**src/rtl/uart_pkg.sv**
```systemverilog
// Shared definitions for the AXI-stream UART transmitter: state encoding,
// default bit period and the frame-length helper.
package uart_pkg;

    typedef enum logic [2:0] {
        ST_IDLE   = 3'd0,
        ST_START  = 3'd1,
        ST_DATA   = 3'd2,
        ST_PARITY = 3'd3,
        ST_STOP   = 3'd4
    } uart_state_e;

    // 12 MHz / 115200 baud
    localparam int unsigned DEFAULT_CLKS_PER_BIT = 104;

    // Clock cycles of non-idle line activity for one frame.
    function automatic int unsigned frame_cycles(
        input int unsigned data_width,
        input int unsigned clks_per_bit,
        input int unsigned stop_bits,
        input bit          parity_en
    );
        return (32'd1 + data_width + stop_bits + (parity_en ? 32'd1 : 32'd0)) * clks_per_bit;
    endfunction

endpackage

```
**src/rtl/axis_uart_tx_if.sv**
```systemverilog
// AXI-stream byte handshake between the FIFO stage and the UART transmitter.
interface axis_uart_tx_if #(
    parameter int unsigned DATA_WIDTH = 8
);
    logic [DATA_WIDTH-1:0] idata;
    logic                  ivalid;
    logic                  iready;

    modport master (output idata, output ivalid, input  iready);
    modport slave  (input  idata, input  ivalid, output iready);
endinterface

```
**src/rtl/baud_counter.sv**
```systemverilog
// Bit-period timer: counts 0..CLKS_PER_BIT-1, wraps, and restarts from 0 on request.
module baud_counter
    import uart_pkg::*;
#(
    parameter int unsigned CLKS_PER_BIT = DEFAULT_CLKS_PER_BIT
) (
    input  logic clock,
    input  logic resetn,
    input  logic restart,
    output logic tick
);

    localparam int unsigned CNT_W = $clog2(CLKS_PER_BIT);

    logic [CNT_W-1:0] r_count;

    // Free-running period counter, reloaded on every FSM state entry
    always_ff @(posedge clock or negedge resetn) begin
        if (!resetn) begin
            r_count <= '0;
        end else if (restart || tick) begin
            r_count <= '0;
        end else begin
            r_count <= r_count + CNT_W'(1);
        end
    end

    assign tick = (r_count == CNT_W'(CLKS_PER_BIT - 1));

endmodule

```
**src/rtl/axis_uart_tx.sv**
```systemverilog
// AXI-stream to UART serialiser: start bit, DATA_WIDTH bits LSB first,
// optional even parity, STOP_BITS stop bits.
// Optional parity bit enabled by defining AXIS_UART_TX_PARITY_EN.
module axis_uart_tx
    import uart_pkg::*;
#(
    parameter int unsigned DATA_WIDTH   = 8,
    parameter int unsigned CLKS_PER_BIT = DEFAULT_CLKS_PER_BIT,
    parameter int unsigned STOP_BITS    = 1
) (
    input  logic           clock,
    input  logic           resetn,
    axis_uart_tx_if.slave  s_axis,
    output logic           txd,
    output logic           busy
);

    localparam int unsigned BIT_CNT_W = $clog2(DATA_WIDTH + 1);

    uart_state_e           r_state,   w_state_next;
    logic [DATA_WIDTH-1:0] r_shift,   w_shift_next;
    logic [BIT_CNT_W-1:0]  r_bit_cnt, w_bit_cnt_next;
    logic                  r_txd,     w_txd_next;
    logic                  r_iready;
    logic                  r_busy;
    logic                  w_tick;
    logic                  w_restart;
`ifdef AXIS_UART_TX_PARITY_EN
    logic                  r_parity,  w_parity_next;
`endif

    baud_counter #(
        .CLKS_PER_BIT (CLKS_PER_BIT)
    ) u_baud (
        .clock   (clock),
        .resetn  (resetn),
        .restart (w_restart),
        .tick    (w_tick)
    );

    // State, datapath and registered line/handshake outputs
    always_ff @(posedge clock or negedge resetn) begin
        if (!resetn) begin
            r_state   <= ST_IDLE;
            r_shift   <= '0;
            r_bit_cnt <= '0;
            r_txd     <= 1'b1;
            r_iready  <= 1'b1;
            r_busy    <= 1'b0;
`ifdef AXIS_UART_TX_PARITY_EN
            r_parity  <= 1'b0;
`endif
        end else begin
            r_state   <= w_state_next;
            r_shift   <= w_shift_next;
            r_bit_cnt <= w_bit_cnt_next;
            r_txd     <= w_txd_next;
            // Track the state register one-for-one; no path from ivalid
            r_iready  <= (w_state_next == ST_IDLE);
            r_busy    <= (w_state_next != ST_IDLE);
`ifdef AXIS_UART_TX_PARITY_EN
            r_parity  <= w_parity_next;
`endif
        end
    end

    // Next-state, shift/bit-count update and next line level
    always_comb begin
        w_state_next   = r_state;
        w_shift_next   = r_shift;
        w_bit_cnt_next = r_bit_cnt;
        w_txd_next     = 1'b1;
`ifdef AXIS_UART_TX_PARITY_EN
        w_parity_next  = r_parity;
`endif

        case (r_state)
            ST_IDLE: begin
                if (s_axis.ivalid && r_iready) begin
                    w_state_next = ST_START;
                    w_shift_next = s_axis.idata;
`ifdef AXIS_UART_TX_PARITY_EN
                    w_parity_next = ^s_axis.idata;
`endif
                end
            end
            ST_START: begin
                if (w_tick) begin
                    w_state_next   = ST_DATA;
                    w_bit_cnt_next = '0;
                end
            end
            ST_DATA: begin
                if (w_tick) begin
                    w_shift_next = r_shift >> 1;
                    if (r_bit_cnt == BIT_CNT_W'(DATA_WIDTH - 1)) begin
`ifdef AXIS_UART_TX_PARITY_EN
                        w_state_next = ST_PARITY;
`else
                        w_state_next = ST_STOP;
`endif
                        w_bit_cnt_next = '0;
                    end else begin
                        w_bit_cnt_next = r_bit_cnt + BIT_CNT_W'(1);
                    end
                end
            end
`ifdef AXIS_UART_TX_PARITY_EN
            ST_PARITY: begin
                if (w_tick) begin
                    w_state_next = ST_STOP;
                end
            end
`endif
            ST_STOP: begin
                // Bit counter doubles as the stop-bit counter
                if (w_tick) begin
                    if (r_bit_cnt == BIT_CNT_W'(STOP_BITS - 1)) begin
                        w_state_next   = ST_IDLE;
                        w_bit_cnt_next = '0;
                    end else begin
                        w_bit_cnt_next = r_bit_cnt + BIT_CNT_W'(1);
                    end
                end
            end
            default: begin
                w_state_next = ST_IDLE;
            end
        endcase

        // Line level is a function of where the FSM is heading
        case (w_state_next)
            ST_START:  w_txd_next = 1'b0;
            ST_DATA:   w_txd_next = w_shift_next[0];
`ifdef AXIS_UART_TX_PARITY_EN
            ST_PARITY: w_txd_next = w_parity_next;
`endif
            default:   w_txd_next = 1'b1;
        endcase
    end

    assign w_restart     = (w_state_next != r_state);
    assign txd           = r_txd;
    assign busy          = r_busy;
    assign s_axis.iready = r_iready;

endmodule

```
**src/flat_wrapper.sv**
```systemverilog
// flat-port wrapper written by rule: the top's interface ports become plain ports
module axis_uart_tx_flat import uart_pkg::*;
#(
    parameter int unsigned DATA_WIDTH   = 8,
    parameter int unsigned CLKS_PER_BIT = DEFAULT_CLKS_PER_BIT,
    parameter int unsigned STOP_BITS    = 1
)
  (clock, resetn, txd, busy, s_axis_idata, s_axis_ivalid, s_axis_iready);
  axis_uart_tx_if #(.DATA_WIDTH(DATA_WIDTH)) s_axis_i ();
  input  logic clock;
  input  logic resetn;
  output logic txd;
  output logic busy;
  input wire logic [$bits(s_axis_i.idata)-1:0] s_axis_idata;
  input wire logic [$bits(s_axis_i.ivalid)-1:0] s_axis_ivalid;
  output wire logic [$bits(s_axis_i.iready)-1:0] s_axis_iready;
  assign s_axis_i.idata = s_axis_idata;
  assign s_axis_i.ivalid = s_axis_ivalid;
  assign s_axis_iready = s_axis_i.iready;
  axis_uart_tx #(.DATA_WIDTH(DATA_WIDTH), .CLKS_PER_BIT(CLKS_PER_BIT), .STOP_BITS(STOP_BITS)) u_core (.clock(clock), .resetn(resetn), .s_axis(s_axis_i), .txd(txd), .busy(busy));
endmodule
```
**config.mk**
```make
export PLATFORM = asap7
export DESIGN_NAME = axis_uart_tx_flat
export DESIGN_NICKNAME = d
export VERILOG_FILES = /design/src/rtl/uart_pkg.sv /design/src/rtl/axis_uart_tx_if.sv /design/src/rtl/baud_counter.sv /design/src/rtl/axis_uart_tx.sv /design/src/flat_wrapper.sv
export SDC_FILE = /design/constraint.sdc
export NUM_CORES = 1
export LEC_CHECK = 0
export BUFFER_PORTS_ARGS = -buffer_cell BUFx2_ASAP7_75t_R
export CORE_MARGIN = 1.5
export CORE_UTILIZATION = 45
export CORNER = TC
export CTS_CLUSTER_DIAMETER = 30
export DETAILED_ROUTE_END_ITERATION = 7
export PLACE_DENSITY = 0.73
export SYNTH_ARGS = -nofsm -noshare
export SYNTH_HDL_FRONTEND = slang
export SYNTH_SLANG_ARGS = --single-unit
```
**constraint.sdc**
```tcl
# times in ps, capacitances in fF
create_clock -name clock -period 740 [get_ports clock]
set_input_delay 148 -clock clock [delete_from_list [all_inputs] [get_ports clock]]
set_output_delay 148 -clock clock [all_outputs]
set_load 0.5 [all_outputs]
```
==> impl_metrics.ini, run 1 <==
[power_and_ir_drop]
power.leakage_nw = 14.3
power_density_nw_per_um2 = 6360
vdd_drop_max_uv = 1920
power_mw = 0.139

[place]
numPortBuffers = 13
dpl.hpwl_um = 237
gp_congestion = 0.488
placed_cell_area_um2 = 21.5

[final_layout]
fin_nets = 175
final_core_util = 0.558
area_delta_synth_final_pct = 20.3
n_fill_cell = 215
drive_gt1_frac = 0.221
diodes = 0
design_area_um2 = 21.9

[setup_path]
crit_arrival_ps = 149
path_class = reg -> out
required_ps = 592
r2r-end = u_core.u_baud.r_count[5]$_DFF_PN0_
r2r_cells = 5
r2r_start = u_core.r_state[1]$_DFF_PN0_
cp_cell_sequence = INVx1 -> BUFx2
critPathMaxStageDelay_ps = 63
crit_end = s_axis_iready
reg2reg_slack_ps = 452
end_kind = output port
crit_start = u_core.s_axis.iready$_DFF_PN1_
slowest_stage = DFFASRHQNx1
critPathLaunchType = flip-flop
path_max_fanout = 2

[synth]
async_reset_ff_frac = 1.00
yosysTopAreaCell = DFFASRHQNx1
synth.most_common_cell = DFFASRHQNx1
synth_area_per_cell_um2 = 0.148
synthDistinctLibCells = 23
ys_seq_area_frac = 0.521
synth_cells = 123
synth_top_area_frac = 0.521
yosysWarningCount = 1
yosys-top-cells-area = DFFASRHQNx1 52%, AO21x1 5.8%, AO32x1 5.8%
synth_common_cells = 25 x DFFASRHQNx1, 18 x INVx1, 12 x AO21x1
ys.flop_type = DFFASRHQNx1
syn_area_um2 = 18.2
synth_seq_cells = 25

[clock_tree]
numCtsBuffers = 3
cts.sink_count = 25
postCtsSetupBuffers = 0
clk_path_buf_depth = 2
cts.clk_slew.worst_paths_ps = 41
h-tree-depth = 1
ctsResizeCount = 0
ctsHoldBuffers = 0
clock_latency_ps = 50
cts_tree = done
root_buffer = BUFx2

[route]
drc = 0
wl_per_cell_um = 1.46
viasPerCell = 5.96
drtPass1Iterations = 3
drt_iter0_drc = 41
vias = 1245
ant_nets = 0
wl_um = 305

[floorplan]
die_y_um = 9.36
dieArea_um2 = 87.6
start_util = 0.464
row_count = 23
core_um2 = 39.2
die_w_um = 9.36
ioPinCount = 14

[sta]
max-slew-margin-rel = 0.657
fin_setup_tns_ps = 0
rsz0062_at_grt = no
max_freq_ghz = 3.37
finalSetupViolations = 0
skew_ps = 4.89
whs_ps = 63.3
min_period_over_period = 0.401
hold_violations = 0
finalMaxSlewViolations = 0
finalCriticalPeriod_ps = 297
worst_pin_slew_ps = 110

[global_routing]
first_global_vias = 1160
grt_usage = 0.0448
overflow = 0
grt_pass1_wl_um = 507
grt_max_degree = 26

[min_path]
min-delay-path-class = reg -> reg

[status]
status = completed

[flow_run]
cap_viol_max_count = 0
## per-layer routing
metal | up-vias | global-route usage | wire length, um | part of all wire
M1 | 480 | - | - | -
M4 | 17 | 0.0135 | 26 | 0.085
M2 | 688 | 0.0952 | 112 | 0.37
M3 | 60 | 0.0927 | 152 | 0.50
M6 | 0 | 0 | 0 | 0
M5 | 0 | 0.0164 | 13 | 0.043
M7 | - | 0 | 0 | 0
## cells in the final DEF, fill, tap and decap left out
master | Yosys | final
NOR2x1 | 6 | 6
OR3x1 | 5 | 5
AO22x1 | 1 | 1
OR3x2 | 2 | 2
BUFx10 | 0 | 1
BUFx2 | 1 | 16
AND4x1 | 2 | 2
OAI21x1 | 2 | 2
AO21x1 | 12 | 12
AND3x1 | 6 | 6
AND2x2 | 7 | 7
OR4x1 | 2 | 2
DFFASRHQNx1 | 25 | 25
OAI22x1 | 2 | 2
AO32x1 | 9 | 9
XOR2x2 | 2 | 2
TIEHIx1 | 1 | 25
AOI21x1 | 2 | 2
OA21x2 | 3 | 3
OA211x2 | 1 | 1
INVx1 | 18 | 18
NAND2x1 | 8 | 8
NOR3x1 | 2 | 2
OR2x2 | 4 | 4
## registers in the layout (all words and copies together), names as in the netlist
name and count:
u_core.r_shift 8, u_core.r_state 3, u_core.txd 1, u_core.busy 1, u_core.s_axis.iready 1, u_core.r_bit_cnt 4
u_core.u_baud.r_count 7
## cell type report
cell class / count / area, um2 / share of cell area
Sequential cell: 25 / 9.48 / 0.433
Timing Repair Buffer: 13 / 0.948 / 0.0433
Tie cell: 25 / 1.09 / 0.0500
Inverter: 18 / 0.787 / 0.0360
Tap cell: 46 / 1.34 / 0.0613
Clock buffer: 4 / 0.423 / 0.0193
Multi-Input combinational cell: 78 / 7.81 / 0.357
## how the worst min path moves through the flow
stage / from / to / slack [ps] / cells after the start
CTS: u_core.r_bit_cnt[3]$_DFFE_PN0P_ / u_core.r_bit_cnt[3]$_DFFE_PN0P_ / 64 / 1
detailed placement: u_core.r_bit_cnt[3]$_DFFE_PN0P_ / u_core.r_bit_cnt[3]$_DFFE_PN0P_ / 66 / 1
floorplan: u_core.r_bit_cnt[3]$_DFFE_PN0P_ / u_core.r_bit_cnt[3]$_DFFE_PN0P_ / 61 / 1
global route: u_core.r_bit_cnt[3]$_DFFE_PN0P_ / u_core.r_bit_cnt[3]$_DFFE_PN0P_ / 66 / 1
global placement: u_core.r_bit_cnt[3]$_DFFE_PN0P_ / u_core.r_bit_cnt[3]$_DFFE_PN0P_ / 65 / 1
finish: u_core.r_bit_cnt[3]$_DFFE_PN0P_ / u_core.r_bit_cnt[3]$_DFFE_PN0P_ / 63 / 1
## report_power, final
group,internal (mW),leakage [nW],switching (mW)
Combinational,0.0270,9.72,0.0225
Clock,0.00986,0.512,0.0116
Sequential,0.0576,4.08,0.0107
Total,0.0944,14.3,0.0448
## kinds of logic after synthesis
logic type	after synthesis	synth area share
and+or+nand+nor	44	0.224
AOI/OAI and AO/OA	32	0.188
DFF	25	0.521
buffers and inverters	19	0.0473
xor gates and xnor gates	2	0.0176
other	1	0.00240
## metrics by stage
step / instances / setup slack (ps)
global route: 209 / 433
finish: 209 / 443
CTS: 209 / 440
detailed placement: 205 / 411
floorplan: 147 / 465
global placement: 205 / 417
## critical path: cells and delay by family (launching register included)
kind                   cells  cell delay [ps]
buffers and inverters      2               35
DFF                        1               63
Note: power is estimated with default switching activity, not from simulation.
==> run 2: changes to the inputs <==
PLACE_DENSITY = 0.76   (was 0.73)
clock period = 270 ps   (was 740 ps; I/O delays follow)
==> impl_metrics.ini, run 2 (synthesized netlist as in run 1, its figures left out) <==
[floorplan]
die_y_um = 9.36
ioPinCount = 14
core_um2 = 39.2
row_count = 23
dieArea_um2 = 87.6
start_util = 0.464
die_w_um = 9.36

[sta]
finalCriticalPeriod_ps = 262
max-slew-margin-rel = 0.672
rsz0062_at_grt = no
finalMaxSlewViolations = 0
min_period_over_period = 0.970
max_freq_ghz = 3.82
skew_ps = 4.50
worst_pin_slew_ps = 105
finalSetupViolations = 0
hold_violations = 0

[final_layout]
area_delta_synth_final_pct = 24.6
top_regs = u_core.r_shift x8, u_core.u_baud.r_count x7, u_core.r_bit_cnt x4
regMostFlops = u_core.r_shift
fin_nets = 184
finalNonFillerCells = 218
n_fill_cell = 188
diodes = 0
drive_gt1_frac = 0.262
largest_reg_flops = 8
final_cell_mix = 25 x DFFASRHQNx1, 25 x TIEHIx1, 18 x INVx1, 16 x BUFx2, 12 x AO21x1
multi_input_area_um2 = 7.81
ff_latch_area_um2 = 9.48

[route]
wl_per_cell_um = 1.43
vias = 1262
wl_m4_um = 25
ant_nets = 0
drtPass1Iterations = 3
m3_length_um = 163
viasPerCell = 5.79
drc = 0
wl_um = 311
wirelength_m2_um = 113
drt_iter0_drc = 16

[clock_tree]
cts.clk_slew.worst_paths_ps = 41
clock_latency_ps = 49
clk_path_buf_depth = 2
cts_tree = done
root_buffer = BUFx2
cts.sink_count = 25
numCtsBuffers = 3
h-tree-depth = 1

[setup_path]
crit_family = simple AND/OR/NAND/NOR gates
crit_arrival_ps = 293
r2r-end = u_core.r_bit_cnt[0]$_DFFE_PN0P_
critPathMaxStageDelay_ps = 72
end_kind = flip-flop
critPathLaunchType = flip-flop
path_class = reg -> reg
reg2reg_slack_ps = 8
r2r_cells = 5
r2r_start = u_core.u_baud.r_count[2]$_DFF_PN0_
crit_start = u_core.u_baud.r_count[2]$_DFF_PN0_
required_ps = 301
cp_cell_sequence = OR3x2 -> OR3x2 -> OR3x1 -> OR3x1 -> OAI21x1
slowest_stage = DFFASRHQNx1
cp_num_buf_inv = 0
path_max_fanout = 5

[power_and_ir_drop]
power_mw = 0.392
power.leakage_nw = 15.9
power_density_nw_per_um2 = 17300
p_seq_frac = 0.467
vdd_drop_max_uv = 6360
p_int_mw = 0.267
p_clk_frac = 0.150
swShare = 0.319
combPwrFrac = 0.383
power_switching_mw = 0.125

[global_routing]
grt_usage = 0.0453
first_global_vias = 1220
overflow = 0
grt_max_degree = 26
grt_pass1_wl_um = 527

[min_path]
min-delay-path-class = in -> async

[place]
gp_congestion = 0.516
dpl.hpwl_um = 248
numPortBuffers = 13
post-place-cells = 213

[status]
status = completed

[flow_run]
cap_viol_max_count = 0
-- run 2: repair_timing --
item	4_1_cts	5_1_grt
endpoints found under the setup margin	0	1
resized for setup	0	0
setup buffers	0	1
hold buffers	0	0
-- run 2: worst max path at each step --
stage                                      end  slack [ps]  cells after the start
2_1_floorplan  u_core.r_bit_cnt[0]$_DFFE_PN0P_          -3                      5
3_3_place_gp   u_core.r_bit_cnt[0]$_DFFE_PN0P_          14                      5
3_5_place_dp   u_core.r_bit_cnt[0]$_DFFE_PN0P_           9                      5
4_1_cts        u_core.r_bit_cnt[0]$_DFFE_PN0P_           5                      5
5_1_grt        u_core.r_bit_cnt[0]$_DFFE_PN0P_           1                      5
6_report       u_core.r_bit_cnt[0]$_DFFE_PN0P_           8                      5
-- run 2: power groups by stage --
stage | combinational, mW | clock [mW] | sequential [mW]
after global routing | 0.157 | 0.0627 | 0.186
final | 0.150 | 0.0589 | 0.183
after detailed placement | 0.147 | 0 | 0.188
after global placement | 0.144 | 0 | 0.186
after floorplan | 0.114 | 0 | 0.187
after CTS | 0.148 | 0.0592 | 0.184
-- run 2: through the flow --
step / util / TNS [ps] / instance area (um2) / setup WS (ps) / hold slack, ps
2_1_floorplan: - / -3.28 / 19.2 / -3.28 / 27.3
3_3_place_gp: 0.565 / 0 / 22.2 / 13.7 / 64.9
3_5_place_dp: 0.565 / 0 / 22.2 / 9.41 / 66.4
4_1_cts: 0.576 / 0 / 22.6 / 5.49 / 13.9
5_1_grt: 0.578 / 0 / 22.7 / 1.38 / 12.9
6_report: 0.578 / 0 / 22.7 / 8.04 / 12.0
-- run 2: area by class of cell --
cell class | instances | area share
flip-flops and latches | 25 | 0.418
tie cells | 25 | 0.0482
repair buffers | 22 | 0.0765
multi-input cells | 78 | 0.345
inverters | 18 | 0.0347
clock buffers | 4 | 0.0186
well taps | 46 | 0.0592
-- run 2: layer usage --
metal  global-route usage  vias to the layer above  part of all wire
M5                0.00821                        0             0.029
M6                      0                        0                 0
M3                 0.0977                       63              0.52
M1                      -                      498                 -
M7                      0                        -                 0
M2                 0.0942                      687              0.36
M4                 0.0186                       14             0.080
==> run 3: changes to the inputs <==
CORE_MARGIN = 1   (was 1.5)
MAX_ROUTING_LAYER = M5   (was default)
==> impl_metrics.ini, run 3 (synthesized netlist as in run 1, its figures left out) <==
[status]
status = completed

[power_and_ir_drop]
power_density_nw_per_um2 = 17300
vdd_drop_max_uv = 6300
power.leakage_nw = 15.7
power_mw = 0.390

[place]
pre_cts_ws_ps = 9.92
dpl.hpwl_um = 234
post-place-cells = 213
gp_congestion = 0.568
numPortBuffers = 13

[route]
drc = 0
wirelength_m2_um = 107
wl_m4_um = 27
wl_um = 302
drtPass1Iterations = 2
drt_iter0_drc = 29
viasPerCell = 5.91
ant_nets = 0
m3_length_um = 153
wl_per_cell_um = 1.39
vias = 1283

[final_layout]
fin_nets = 183
finalNonFillerCells = 217
top_regs = u_core.r_shift x8, u_core.u_baud.r_count x7, u_core.r_bit_cnt x4
area_delta_synth_final_pct = 24.1
regMostFlops = u_core.r_shift
drive_gt1_frac = 0.257
diodes = 0
n_fill_cell = 193
final_cell_mix = 25 x DFFASRHQNx1, 25 x TIEHIx1, 18 x INVx1, 16 x BUFx2, 12 x AO21x1
final_core_util = 0.576
largest_reg_flops = 8

[clock_tree]
cts.clk_slew.worst_paths_ps = 43
postCtsSetupBuffers = 0
numCtsBuffers = 3
ctsHoldBuffers = 0
root_buffer = BUFx2
cts_tree = done
clk_path_buf_depth = 2
h-tree-depth = 1
cts.sink_count = 25
clock_latency_ps = 50
ctsResizeCount = 0

[floorplan]
die_y_um = 8.36
ioPinCount = 14
start_util = 0.464
row_count = 23
core_um2 = 39.2
dieArea_um2 = 69.9
die_w_um = 8.36

[sta]
rsz0062_at_grt = no
min_period_over_period = 0.965
finalMaxSlewViolations = 0
finalCriticalPeriod_ps = 260
hold_violations = 0
finalSetupViolations = 0
whs_ps = 11.5
skew_ps = 5.09
max-slew-margin-rel = 0.666
max_freq_ghz = 3.84
fin_ws_ps = 9.52
worst_pin_slew_ps = 107

[global_routing]
grt_pass1_wl_um = 515
grt_usage = 0.0756
grt_max_degree = 26
first_global_vias = 1227
overflow = 0

[setup_path]
crit_arrival_ps = 295
path_class = reg -> reg
end_kind = flip-flop
path_max_fanout = 6
r2r_cells = 5
required_ps = 304
critPathLaunchType = flip-flop

[min_path]
min-delay-path-class = in -> async

[flow_run]
cap_viol_max_count = 0
run 3: cell type report:
| type | count | area, um2 | area share |
|---|---|---|---|
| multi-input combinational | 78 | 7.81 | 0.346 |
| clock buffer | 4 | 0.423 | 0.0187 |
| sequential | 25 | 9.48 | 0.420 |
| inverter | 18 | 0.787 | 0.0349 |
| tie | 25 | 1.09 | 0.0484 |
| tap | 46 | 1.34 | 0.0594 |
| timing repair buffer | 21 | 1.65 | 0.0730 |
run 3: critical path: stages, from the launching register on:
cell and delay [ps]:
DFFASRHQNx1 73, OR3x2 50, OR3x2 39, OR3x1 38, OR3x1 36, OAI21x1 9
run 3: report_power, final:
| part | internal, mW | switching (mW) |
|---|---|---|
| clock | 0.0270 | 0.0325 |
| sequential | 0.158 | 0.0259 |
| combinational | 0.0802 | 0.0667 |
run 3: metrics by stage:
stage,TNS (ps),instance area [um2]
after detailed placement,0,22.2
final,0,22.6
after global routing,0,22.6
after floorplan,-3.28,19.2
after global placement,0,22.2
after CTS,0,22.6
run 3: layer usage:
| layer | global-route usage | part of all wire |
|---|---|---|
| M2 | 0.127 | 0.35 |
| M3 | 0.120 | 0.51 |
| M4 | 0.0163 | 0.089 |
| M5 | 0.0191 | 0.043 |
| M6 | - | 0 |
| M7 | - | 0 |
run 3: final timing paths:
check / to / slack (ps) / start
max in group asynchronous: u_core.txd$_DFF_PN1_ / 203 / resetn
setup / recovery: u_core.r_bit_cnt[0]$_DFFE_PN0P_ / 10 / u_core.u_baud.r_count[2]$_DFF_PN0_
setup reg to reg: u_core.r_bit_cnt[0]$_DFFE_PN0P_ / 10 / u_core.u_baud.r_count[2]$_DFF_PN0_
hold / removal: u_core.busy$_DFF_PN0_ / 11 / resetn
hold reg to reg: u_core.r_bit_cnt[3]$_DFFE_PN0P_ / 63 / u_core.r_bit_cnt[3]$_DFFE_PN0P_
min in group clock: u_core.r_shift[7]$_DFFE_PN0P_ / 20 / s_axis_idata[7]
